[src/rtl/rca_share_ctrl.sv]
// Round-robin share of one external ripple-carry adder among NREQ word streams, carry chained per transaction.
// Latency: one arbitration bubble per transaction, then each accepted word is on out_* one cycle later.
// Backpressure: in_ready[grant] follows output-slot availability; output fields hold while out_valid & ~out_ready.
// Optional: define RCA_SHARE_CTRL_STATS_EN to add the stat_txn / stat_words / stat_trunc counters.
module rca_share_ctrl #(
    parameter  int NREQ      = 4,
    parameter  int W         = 32,
    parameter  int MAX_WORDS = 4,
    localparam int IDW       = (NREQ > 1) ? $clog2(NREQ) : 1
) (
    input  logic                clk,
    input  logic                rst,
    input  logic [NREQ-1:0]     in_valid,
    output logic [NREQ-1:0]     in_ready,
    input  logic [NREQ*W-1:0]   in_a,
    input  logic [NREQ*W-1:0]   in_b,
    input  logic [NREQ-1:0]     in_cin,
    input  logic [NREQ-1:0]     in_last,
    output logic [W-1:0]        add_a,
    output logic [W-1:0]        add_b,
    output logic                add_cin,
    input  logic [W-1:0]        add_s,
    input  logic                add_cout,
    output logic                out_valid,
    input  logic                out_ready,
    output logic [W-1:0]        out_sum,
    output logic                out_cout,
    output logic                out_last,
    output logic                out_trunc,
    output logic [IDW-1:0]      out_id
`ifdef RCA_SHARE_CTRL_STATS_EN
    ,
    output logic [15:0]         stat_txn,
    output logic [31:0]         stat_words,
    output logic [15:0]         stat_trunc
`endif
);

    typedef enum logic {ST_IDLE, ST_BURST} state_t;

    localparam logic [7:0] LP_WMAX = 8'(MAX_WORDS - 1);

    state_t         r_state;
    state_t         w_state_nxt;
    logic [IDW-1:0] r_rr_ptr;
    logic [IDW-1:0] r_grant;
    logic [IDW-1:0] w_pick;
    logic [IDW-1:0] w_sel;
    logic [IDW-1:0] w_grant_inc;
    logic           r_carry;
    logic           r_first;
    logic [7:0]     r_wcnt;
    logic           w_burst;
    logic           w_slot_free;
    logic           w_accept;
    logic           w_end;
    logic           w_any;

    // First valid requester at or above p, wrapping; lowest k wins because it is written last.
    function automatic logic [IDW-1:0] rr_pick(input logic [NREQ-1:0] v, input logic [IDW-1:0] p);
        logic [IDW-1:0] r;
        int             idx;
        r = p;
        for (int k = NREQ - 1; k >= 0; k--) begin
            idx = (int'(p) + k) % NREQ;
            if (v[IDW'(idx)]) r = IDW'(idx);
        end
        return r;
    endfunction

    assign w_any       = |in_valid;
    assign w_pick      = rr_pick(in_valid, r_rr_ptr);
    assign w_burst     = (r_state == ST_BURST);
    assign w_slot_free = ~out_valid | out_ready;
    assign w_accept    = w_burst & in_valid[r_grant] & w_slot_free;
    assign w_end       = in_last[r_grant] | (r_wcnt == LP_WMAX);
    assign w_grant_inc = (r_grant == IDW'(NREQ - 1)) ? '0 : r_grant + 1'b1;

    // Outside a burst the adder is fed from requester 0 so nothing downstream sees X.
    assign w_sel   = w_burst ? r_grant : '0;
    assign add_a   = in_a[w_sel*W +: W];
    assign add_b   = in_b[w_sel*W +: W];
    assign add_cin = w_burst ? (r_first ? in_cin[r_grant] : r_carry) : in_cin[0];

    always_comb begin
        in_ready = '0;
        if (w_burst) in_ready[r_grant] = w_slot_free;
    end

    always_comb begin
        w_state_nxt = r_state;
        case (r_state)
            ST_IDLE:  if (w_any) w_state_nxt = ST_BURST;
            ST_BURST: if (w_accept && w_end) w_state_nxt = ST_IDLE;
            default:  w_state_nxt = ST_IDLE;
        endcase
    end

    always_ff @(posedge clk) begin
        if (rst) begin
            r_state  <= ST_IDLE;
            r_rr_ptr <= '0;
            r_grant  <= '0;
            r_carry  <= 1'b0;
            r_first  <= 1'b1;
            r_wcnt   <= '0;
        end else begin
            r_state <= w_state_nxt;
            if (r_state == ST_IDLE && w_any) begin
                r_grant <= w_pick;
                r_first <= 1'b1;
                r_wcnt  <= '0;
            end
            if (w_accept) begin
                r_carry <= add_cout;
                r_first <= 1'b0;
                r_wcnt  <= r_wcnt + 8'd1;
                if (w_end) r_rr_ptr <= w_grant_inc;
            end
        end
    end

    always_ff @(posedge clk) begin
        if (rst) begin
            out_valid <= 1'b0;
            out_sum   <= '0;
            out_cout  <= 1'b0;
            out_last  <= 1'b0;
            out_trunc <= 1'b0;
            out_id    <= '0;
        end else if (w_accept) begin
            out_valid <= 1'b1;
            out_sum   <= add_s;
            out_cout  <= add_cout;
            out_last  <= w_end;
            out_trunc <= w_end & ~in_last[r_grant];
            out_id    <= r_grant;
        end else if (out_ready) begin
            out_valid <= 1'b0;
        end
    end

`ifdef RCA_SHARE_CTRL_STATS_EN
    always_ff @(posedge clk) begin
        if (rst) begin
            stat_txn   <= '0;
            stat_words <= '0;
            stat_trunc <= '0;
        end else if (w_accept) begin
            if (stat_words != 32'hFFFF_FFFF) stat_words <= stat_words + 32'd1;
            if (w_end && stat_txn != 16'hFFFF) stat_txn <= stat_txn + 16'd1;
            if (w_end && !in_last[r_grant] && stat_trunc != 16'hFFFF)
                stat_trunc <= stat_trunc + 16'd1;
        end
    end
`endif

endmodule
[config.mk]
export PLATFORM = asap7
export DESIGN_NAME = rca_share_ctrl
export DESIGN_NICKNAME = d
export VERILOG_FILES = /design/src/rtl/rca_share_ctrl.sv
export SDC_FILE = /design/constraint.sdc
export NUM_CORES = 1
export LEC_CHECK = 0
export BUFFER_PORTS_ARGS = -buffer_cell BUFx3_ASAP7_75t_R
export CAP_MARGIN = 20
export CORE_MARGIN = 1
export CORE_UTILIZATION = 48
export CORNER = TC
export CTS_CLUSTER_SIZE = 14
export DETAILED_ROUTE_END_ITERATION = 8
export HOLD_SLACK_MARGIN = 8.0
export PLACE_DENSITY = 0.91
export SETUP_SLACK_MARGIN = 40.0
export SYNTH_ARGS = -nofsm -noshare
export SYNTH_HDL_FRONTEND = slang
export SYNTH_SLANG_ARGS = --single-unit
[constraint.sdc]
# times in ps, capacitances in fF
create_clock -name clk -period 880 [get_ports clk]
set_clock_uncertainty 10 [all_clocks]
set_input_delay 176 -clock clk [delete_from_list [all_inputs] [get_ports clk]]
set_output_delay 176 -clock clk [all_outputs]
set_load 1 [all_outputs]
; ---- After elaboration in Yosys (flattened, before gate mapping)
; Cells that the tools add are included.
; W data, S select, Z words.
[op_classes]
n_addsub = 5
n_lt_le_gt_ge = 6
eq_ne = 2
shift = 2
n_mux = 38
n_bitwise = 9
n_reduce_logical = 7
[ops]
columns = op, count
row1 = $shiftx A128 B8 Y32, 2
row2 = $mux W1, 20
row3 = $lt A2 B4 Y1 const B, 4
row4 = $mux W8, 2
row5 = $bmux W1 S2, 7
row6 = $mux W2, 6
row7 = $add A8 B1 Y8 const B, 1
row8 = $eq A8 B2 Y1 const B, 1
row9 = $add A2 B1 Y2 const B, 2
row10 = $add A2 B2 Y2 const B, 2
row11 = $and A4 B4 Y4, 1
row12 = $mux W4, 1
row13 = $reduce_bool A2 Y1, 2
row14 = $reduce_or A4 Y1, 1
row15 = $and A1 B1 Y1, 3
row16 = $logic_and A1 B1 Y1, 3
row17 = $lt A2 B3 Y1 const B, 1
row18 = $not A1 Y1, 3
row19 = $demux W1 S2, 1
row20 = $eq A2 B2 Y1 const B, 1
row21 = $ge A2 B1 Y1 const B, 1
row22 = $or A1 B1 Y1, 2
row23 = $pmux W1 S2, 1
row24 = $reduce_and A2 Y1, 1
[totals]
register_bits = 52
in_bits = 304
output_inout_bits = 107
elab_cells = 80

; ---- Logic depth before layout (Yosys ltp)
; Gate-level depths: netlist (run 1).
[logic_depth]
ltp_word = 8
ltp_mapped = 7
ltp_nobuf = 5

; ---- Worst setup path before layout (run 1)
; No wires, ideal clock.
[synth_timing]
path_kind = input port to output port
start = input in_cin[2]
end = output add_cin
arrival_ps = 302.7
required_time_ps = 694.0
path_slack_ps = 391.3
path_stages = 5
path_buffers = 0
path_cell_list = AND2x2 AO21x1 AO221x1 AO32x1 AO221x1
[synth_via]
elab_chain_len = 4
[synth_lines]
columns = element, line_no
row1 = from (decl), 17  ; input logic [NREQ-1:0] in_cin,
row2 = $bmux W1 S2, 83  ; assign add_cin = w_burst ? (r_first ? in_cin[r_grant] : r_carry) : in_cin[0];
row3 = $mux W1 (not written as such), 83
row4 = $mux W1 (2 in series), 83
row5 = to (decl), 21  ; output logic add_cin,
; No other way between the ends. The select of a mux whose other input is x is not followed.

; ---- Final worst setup path (run 1)
[layout_timing]
start = register r_grant[0]
end = output add_b[13]
[layout_via]
elab_chain_len = 2
[layout_lines]
columns = element, line_no
row1 = from (decl), 46  ; logic [IDW-1:0] r_grant;
row2 = from (signal assigned), 110  ; r_grant <= w_pick;
row3 = $mux W2, 80  ; assign w_sel = w_burst ? r_grant : '0;
row4 = $shiftx A128 B8 Y32, 82  ; assign add_b = in_b[w_sel*W +: W];
row5 = to (decl), 20  ; output logic [W-1:0] add_b,
; No other way between the ends.

==> results of run 1 <==
## flip-flops by register name, summed over array words and instances, names as in the netlist
| name | cells |
|---|---|
| r_first | 1 |
| r_rr_ptr | 2 |
| out_id | 2 |
| out_last | 1 |
| out_sum | 32 |
| r_grant | 2 |
| r_carry | 1 |
| out_trunc | 1 |
| out_valid | 1 |
| r_wcnt | 8 |
| r_state | 1 |
## critical path: cells and delay by family, from the launching register on
family / cells / cell delay, ps
and+or+nand+nor: 1 / 48
buffers and inverters: 3 / 92
AOI/OAI and AO/OA: 2 / 49
DFF: 1 / 139
## kinds of logic (layout without fill, tap and decap cells)
family	Yosys count	count (layout)
DFF	52	52
buffers and inverters	249	612
AOI/OAI and AO/OA	264	264
and+or+nand+nor	231	231
## per-stage QoR
stage                     setup WS, ps  power [mW]  utilization (%)  instance area (um^2)
final                              230       0.298             71.5                   112
after global routing               240       0.308             71.5                   112
after CTS                          258       0.298             71.5                   112
after detailed placement           326       0.263             71.0                   111
after global placement             330       0.262             71.0                   111
after floorplan                    391       0.193                -                  76.4
## worst min path at each step
stage,start,to,cells after the start
floorplan,r_wcnt[7],r_wcnt[7],2
global placement,r_wcnt[7],r_wcnt[7],2
detailed placement,r_wcnt[7],r_wcnt[7],2
CTS,r_wcnt[7],r_wcnt[7],2
global route,r_wcnt[7],r_wcnt[7],2
finish,r_wcnt[7],r_wcnt[7],2
## area by class of cell
type | count | area (um^2)
multi-input combinational | 495 | 48.5
fill | 868 | 44.5
timing repair buffer | 414 | 36.3
sequential | 52 | 15.2
inverter | 190 | 8.33
tap | 92 | 2.68
clock buffer | 6 | 0.627
clock inverter | 2 | 0.175
## per-layer routing
metal / routed length (um) / global-route usage [%] / part of all wire, % / vias to the layer above
M7: 0 / 0 / 0 / -
M6: 0 / 0 / 0 / 0
M5: 246 / 7.51 / 9.0 / 0
M4: 600 / 10.4 / 22 / 229
M3: 1090 / 26.2 / 40 / 807
M2: 810 / 30.3 / 29 / 4037
M1: - / - / - / 3302
## report_power, final
group | leakage (nW) | internal, mW | total [mW] | switching [mW]
clock | 0.938 | 0.0137 | 0.0372 | 0.0236
sequential | 11.7 | 0.0832 | 0.0912 | 0.00796
combinational | 101 | 0.103 | 0.170 | 0.0670
total | 114 | 0.200 | 0.298 | 0.0985
## cell usage after synthesis (all sizes together), types with 3 or more instances
cell and count:
INV 190, OA211 106, AO21 75, NAND2 74, OA21 72, AND2 71
BUF 59, DFFHQN 52, OR2 36, OR3 17, OR4 12, NOR2 9
AND3 5, AND4 4, AO221 3
## cell usage in the layout, fill, tap and decap left out, types with 2 or more instances in the layout
| master | count |
|---|---|
| AO21x1 | 75 |
| OA211x2 | 106 |
| OR2x2 | 36 |
| AND4x1 | 4 |
| OA21x2 | 72 |
| AND2x2 | 71 |
| AOI21x1 | 2 |
| BUFx4 | 5 |
| AND3x1 | 5 |
| OR3x1 | 16 |
| BUFx3 | 412 |
| NAND2x1 | 74 |
| BUFx6f | 2 |
| DFFHQNx1 | 51 |
| INVx1 | 189 |
| NOR2x1 | 9 |
| AO32x1 | 2 |
| AOI211x1 | 2 |
| NOR3x1 | 2 |
| OR4x1 | 12 |
| AO221x1 | 3 |
==> qor.txt, run 1 <==
outcome: finished, final reports clean
R2R depth: 5
Pins Over Slew Limit: 0
final worst path period share: 73.8%
area of the die: 214 um^2
Setup CP Type: flop to output pin
CP endpoint: add_b[13]
first-pass GRT wire length: 4.04 mm
startpoint types: flop
post-synthesis adder-cell area fraction: 0%
hold_buf cts: 0
P&R area growth vs syn: 46.3%
Async SR Flop Fraction: 0%
Die X: 14.6 um
area of the core: 156 um^2
post-DP HPWL: 2.28 mm
worst hold path class: flop to flop
Post-CTS Resized: 0
# rows: 46
# diodes: 0
cell taking the most area after synthesis: DFFHQNx1
Worst path slowest cell: DFFHQNx3
Simple-Gate Fraction of Synth Area: 27.1%
Mapped Area: 76.4 um^2
Vias: 8375
pin count of the biggest net entering global routing: 129
grt total ovfl: 0
syn avg cell area: 0.0960 um^2
Final Hold Fails: 0
Max Fclk: 1540 MHz
Placed Cells: 1243
Max Cap Violations: 0
Lkg Pwr: 114 nW
nets@finish: 1462
reg2reg end: r_rr_ptr[1]
Routed Antenna Nets: 0
Tmin final: 650 ps
vias in the first global route: 7746
Worst EP arrival: 464 ps
post-synthesis cell type count: 27
# setup viols final: 0
DR WL/cell: 2.20 um
Syn Nets: 1100
via/cell ratio: 6.69
worst hold slack: 55.5 ps
TritonCTS buffer count: 5
largest family of logic cells by synthesized area: compound AO/OA/AOI/OAI gates
Yosys top cell area share: 19.8%
R2R Setup Slk: 463 ps
register clock-pin slew on the reported worst setup and hold paths: 29 ps
I/O Pins: 411
post-route DRC violation count: 0
Seq/Total Area, Yosys: 19.8%
P per Cell Area: 2670 mW/mm^2
Pre-antenna DRT Iters: 4
Worst slew margin: 20.5%
Setup TNS: 0 ps
Worst-Margin Slew: 254 ps
Synth Instances: 796
Iter 0 DRT Violations: 260
Die Y-Extent: 14.6 um
CP peak stage delay: 139 ps
Post-CTS Setup Bufs: 0
Starting Density: 48.9%
unrepaired setup endpoints after global routing: no
Synth warnings: 1
fin cells: 1251
Crit. End Element: output pin
GRT Total Usage: 15.0%
xor/xnor share of the synthesized area: 0%
Synth area leaders: DFFHQNx1, OA211x2, INVx1
gpl congestion: 0.661
worst-case clock buffer depth: 2
CTS Root Cell: BUFx4
critical path data required time: 694 ps
crit path from: r_grant[0]
IO buf count: 410
worst vdd ir: 909 uV
worst skew pair latency: 59 ps
Crit Path Max Fanout: 91
crit-path cells: BUFx6f > NAND2x1 > OA211x2 > INVx1 > OA21x2 > BUFx3
CTS tree: built
CTS HTree Levels: 2
total clock sinks: 52
leading register cell type out of synthesis: DFFHQNx1
DRT Wirelength: 2.75 mm
area fraction in compound gates after synthesis: 36.4%
R2R Path Start: r_grant[0]
share of post-route cells with drive strength above 1: 61.3%
#FFs+latches synth: 52
(Power assumes the default switching activity.)
==> run 2, diff against run 1 <==
- ABC_AREA: default -> 1
- CORE_UTILIZATION: 48 -> 43
- PLACE_DENSITY: 0.91 -> 0.85
- clock period: 880 -> 630 ps (I/O delays scaled with it)
==> qor.txt, run 2 <==
post-route DRC violation count: 0
Top reg by flops: out_sum
Synth warnings: 1
# rows: 46
Async SR Flop Fraction: 0%
Setup TNS: 0 ps
CTS HTree Levels: 2
Die X: 14.8 um
Crit Path Max Fanout: 128
routed wl M3: 1.04 mm
top post-synthesis cells by count: OA21x2, AO21x1, OA22x2, INVx1, DFFHQNx1
Worst-Margin Slew: 329 ps
Sw Ratio: 32.2%
worst skew pair latency: 58 ps
most frequent cells in the layout: BUFx3, OA21x2, AO21x1
most common cell after layout, fill and taps aside: BUFx3
R2R Setup Slk: 263 ps
HP Start: r_wcnt[0]
M4 WL: 506 um
Pre-antenna DRT Iters: 4
clock share of power: 11.9%
post-DP HPWL: 2.14 mm
max FFs per register: 32
Die Y-Extent: 14.8 um
GRT Total Usage: 13.9%
Synth area leaders: OA21x2, DFFHQNx1, AO21x1
cell taking the most area after synthesis: OA21x2
Yosys top cell area share: 21.7%
vias in the first global route: 7377
nets@finish: 1298
reg2reg end: r_wcnt[1]
unrepaired setup endpoints after global routing: no
Net Switching: 0.137 mW
syn avg cell area: 0.111 um^2
pin count of the biggest net entering global routing: 129
P&R area growth vs syn: 50.7%
leading register cell type out of synthesis: DFFHQNx1
CTS Root Cell: BUFx4
Tmin final: 592 ps
Setup CP Type: flop to output pin
register clock-pin slew on the reported worst setup and hold paths: 28 ps
# fillers: 879
worst hold path class: flop to flop
Final Instance Area: 105 um^2
worst-case clock buffer depth: 2
design internal power: 0.288 mW
gpl congestion: 0.642
total clock sinks: 52
Final Hold Fails: 0
Pins Over Slew Limit: 28
R2R Path Start: r_grant[0]
Post-CTS Resized: 0
outcome: finished with violations
first-pass GRT wire length: 3.81 mm
failing checks: slew limit
Worst Slack Setup Final: 37.5 ps
# setup viols final: 0
share of post-route cells with drive strength above 1: 67.1%
R2R depth: 8
Flop pwr share: 28.6%
P per Cell Area: 4040 mW/mm^2
Worst EP arrival: 456 ps
CTS tree: built
I/O Pins: 411
Logic pwr share: 59.5%
pre-CTS setup slack: 171 ps
TritonCTS buffer count: 5
# diodes: 0
Synth Instances: 628
Iter 0 DRT Violations: 282
Post-CTS Setup Bufs: 0
worst vdd ir: 1680 uV
Routed Antenna Nets: 0
post-synthesis cell type count: 26
Crit. End Element: output pin
area of the core: 158 um^2
grt total ovfl: 0
Lkg Pwr: 106 nW
Syn Nets: 932
startpoint types: flop
Cells on Worst Hold Path: 1
Max Cap Violations: 0
count leader, synth: OA21x2
Vias: 7713
#FFs+latches synth: 52
hold_buf cts: 0
post-route M2 wirelength: 799 um
hold endpoint: r_wcnt[0]
critical path data required time: 494 ps
placed cell area: 105 um^2
Max Fclk: 1690 MHz
area of the die: 218 um^2
worst hold slack: 58.2 ps
IO buf count: 410
Worst slew margin: -2.79%
Mapped Area: 70.0 um^2
DRT Wirelength: 2.61 mm
biggest regs: out_sum: 32 flops, r_wcnt: 8 flops
Starting Density: 44.4%
DR WL/cell: 2.40 um
via/cell ratio: 7.10
Seq/Total Area, Yosys: 21.7%
final worst path period share: 94.0%
-- run 2: cell type report --
cell class	instances	area [um^2]	share of cell area, %
Clock buffer	6	0.627	0.595
Inverter	62	2.81	2.67
Timing Repair Buffer	417	36.6	34.7
Clock inverter	2	0.175	0.166
Sequential cell	52	15.2	14.4
Tap cell	92	2.68	2.54
Multi-Input combinational cell	456	47.4	44.9
-- run 2: logic make-up after synthesis --
group | count (synthesis) | synth area share, %
AO/OA/AOI/OAI | 381 | 57.5
buffers and inverters | 120 | 10.6
AND/OR/NAND/NOR | 74 | 9.96
flip-flops | 52 | 21.7
XOR/XNOR | 1 | 0.229
-- run 2: metrics by stage --
stage                     std cells  utilization [%]  total power [mW]
final                          1087             66.9             0.426
after global routing           1087             66.9             0.438
after CTS                      1087             66.9             0.426
after detailed placement       1079             66.4             0.378
after global placement         1079             66.4             0.376
after floorplan                 628                -             0.283
-- run 2: power by group through the flow --
| stage | combinational, mW | sequential [mW] | clock [mW] |
|---|---|---|---|
| 3_3_place_gp | 0.251 | 0.126 | 0 |
| 4_1_cts | 0.252 | 0.122 | 0.0513 |
| 5_1_grt | 0.262 | 0.122 | 0.0537 |
| 2_1_floorplan | 0.160 | 0.123 | 0 |
| 6_report | 0.253 | 0.122 | 0.0508 |
| 3_5_place_dp | 0.252 | 0.126 | 0 |
-- run 2: per-layer routing --
layer / track usage, % / vias to the layer above / part of all wire (%)
M6: 0 / 0 / 0
M2: 26.6 / 3795 / 31
M1: - / 2959 / -
M4: 10.9 / 230 / 19
M3: 24.1 / 729 / 40
M5: 7.57 / 0 / 10
M7: 0 / - / 0
-- run 2: worst max-delay path, stage by stage, from the launching register on --
cell and delay (ps):
DFFHQNx2 99, NOR2x1 34, BUFx6f 39, AO21x1 62, AO21x1 27, OA21x2 20
BUFx3 19
-- run 2: worst max-delay path by stage --
| stage | start | endpoint | slack, ps | cells after the start |
|---|---|---|---|---|
| 4_1_cts | r_grant[0] | add_a[14] | 105 | 6 |
| 6_report | r_grant[0] | add_a[14] | 38 | 6 |
| 3_3_place_gp | r_grant[0] | add_a[14] | 175 | 6 |
| 3_5_place_dp | r_grant[0] | add_a[14] | 171 | 6 |
| 5_1_grt | r_grant[0] | add_a[15] | 69 | 6 |
| 2_1_floorplan | r_grant[0] | add_a[10] | 279 | 7 |
==> run 3, diff against run 2 <==
- CORE_MARGIN: 1 -> default
- RECOVER_POWER: default -> 50
==> qor.txt, run 3 (synthesis gave the netlist of run 2 again) <==
outcome: finished with violations
failing checks: slew limit
Post-CTS Setup Bufs: 0
worst hold path class: flop to flop
CTS tree: built
area of the core: 158 um^2
DRT Wirelength: 2.61 mm
final worst path period share: 93.4%
pin count of the biggest net entering global routing: 129
CTS HTree Levels: 2
Pins Over Slew Limit: 96
most common cell after layout, fill and taps aside: BUFx3
DR WL/cell: 2.40 um
Starting Density: 44.4%
Worst EP arrival: 453 ps
area of the die: 218 um^2
Iter 0 DRT Violations: 268
post-DP HPWL: 2.14 mm
grt total ovfl: 0
Final Hold Fails: 0
total clock sinks: 52
I/O Pins: 411
# fillers: 903
TritonCTS buffer count: 5
Crit. End Element: output pin
gpl congestion: 0.642
Top reg by flops: out_sum
IO buf count: 410
worst skew pair latency: 58 ps
via/cell ratio: 7.10
startpoint types: flop
Max Fclk: 1700 MHz
reg2reg end: r_wcnt[1]
nets@finish: 1298
WP buf/inv: 2
max FFs per register: 32
critical path data required time: 494 ps
final core utilization: 66.5%
R2R Setup Slk: 183 ps
crit-path cells: NOR2x1 > BUFx6f > AO21x1 > AO21x1 > OA21x2 > BUFx3
first-pass GRT wire length: 3.81 mm
hold_buf cts: 0
biggest regs: out_sum: 32 flops, r_wcnt: 8 flops
Vias: 7721
Die Y-Extent: 14.8 um
Pre-antenna DRT Iters: 4
Max Cap Violations: 0
Tmin final: 589 ps
CP peak stage delay: 97 ps
CP endpoint: add_a[14]
share of post-route cells with drive strength above 1: 66.8%
worst hold slack: 58.2 ps
Die X: 14.8 um
P per Cell Area: 4030 mW/mm^2
# diodes: 0
crit path from: r_grant[0]
most frequent cells in the layout: BUFx3, OA21x2, AO21x1
Lkg Pwr: 103 nW
post-route DRC violation count: 0
Setup TNS: 0 ps
CTS Root Cell: BUFx4
R2R depth: 7
R2R Path Start: r_grant[0]
GRT Total Usage: 13.9%
# rows: 46
Routed Antenna Nets: 0
Post-CTS Resized: 0
P&R area growth vs syn: 49.8%
Worst-Margin Slew: 337 ps
worst vdd ir: 1720 uV
CP most frequent cell: AO21x1
worst-case clock buffer depth: 2
Setup CP Type: flop to output pin
vias in the first global route: 7377
CP top delay family: compound AO/OA/AOI/OAI gates
Crit Path Max Fanout: 128
Critical Path Stages: 6
Worst path slowest cell: DFFHQNx2
# setup viols final: 0
Worst slew margin: -5.18%
register clock-pin slew on the reported worst setup and hold paths: 29 ps
unrepaired setup endpoints after global routing: no
==> run 3: worst min path at each step <==
stage,from,endpoint,cells after the start
final,r_wcnt[0],r_wcnt[0],1
after global routing,r_wcnt[0],r_wcnt[0],1
after global placement,r_wcnt[0],r_wcnt[0],1
after detailed placement,r_wcnt[0],r_wcnt[0],1
after floorplan,r_wcnt[7],r_wcnt[7],2
after CTS,r_wcnt[0],r_wcnt[0],1
==> run 3: per-stage QoR <==
step           cells  total power, mW  cell area, um^2  worst slack, ps
2_1_floorplan    628            0.283             70.0              279
3_3_place_gp    1079            0.376              105              175
3_5_place_dp    1079            0.378              105              171
4_1_cts         1087            0.426              105              105
5_1_grt         1087            0.435              105             72.9
6_report        1087            0.422              105             41.3
==> run 3: layer usage <==
metal | global-route usage, % | vias up | wire length [um]
M1 | - | 2959 | -
M2 | 26.6 | 3793 | 800
M3 | 24.1 | 745 | 1040
M4 | 10.9 | 224 | 509
M5 | 7.57 | 0 | 258
M6 | 0 | 0 | 0
M7 | 0 | - | 0
==> run 3: where the power goes <==
| group | switching [mW] | leakage, nW | internal (mW) |
|---|---|---|---|
| Clock | 0.0317 | 0.938 | 0.0191 |
| Combinational | 0.0982 | 90.7 | 0.151 |
| Sequential | 0.00656 | 11.7 | 0.115 |
==> run 3: cell type report <==
| type | instances | area (um^2) | share of cell area [%] |
|---|---|---|---|
| timing repair buffer | 417 | 36.0 | 34.4 |
| inverter | 62 | 2.76 | 2.63 |
| clock inverter | 2 | 0.175 | 0.167 |
| multi-input combinational | 456 | 47.4 | 45.2 |
| clock buffer | 6 | 0.627 | 0.598 |
| sequential | 52 | 15.2 | 14.5 |
| tap | 92 | 2.68 | 2.56 |
==> run 3: worst reg2reg max path, stage by stage (launching register included) <==
cell	delay, ps
DFFHQNx2	99
INVx1	48
NOR2x2	27
AOI22x1	23
AOI21x1	14
INVx1	138
NOR2x1	51
OA21x2	34
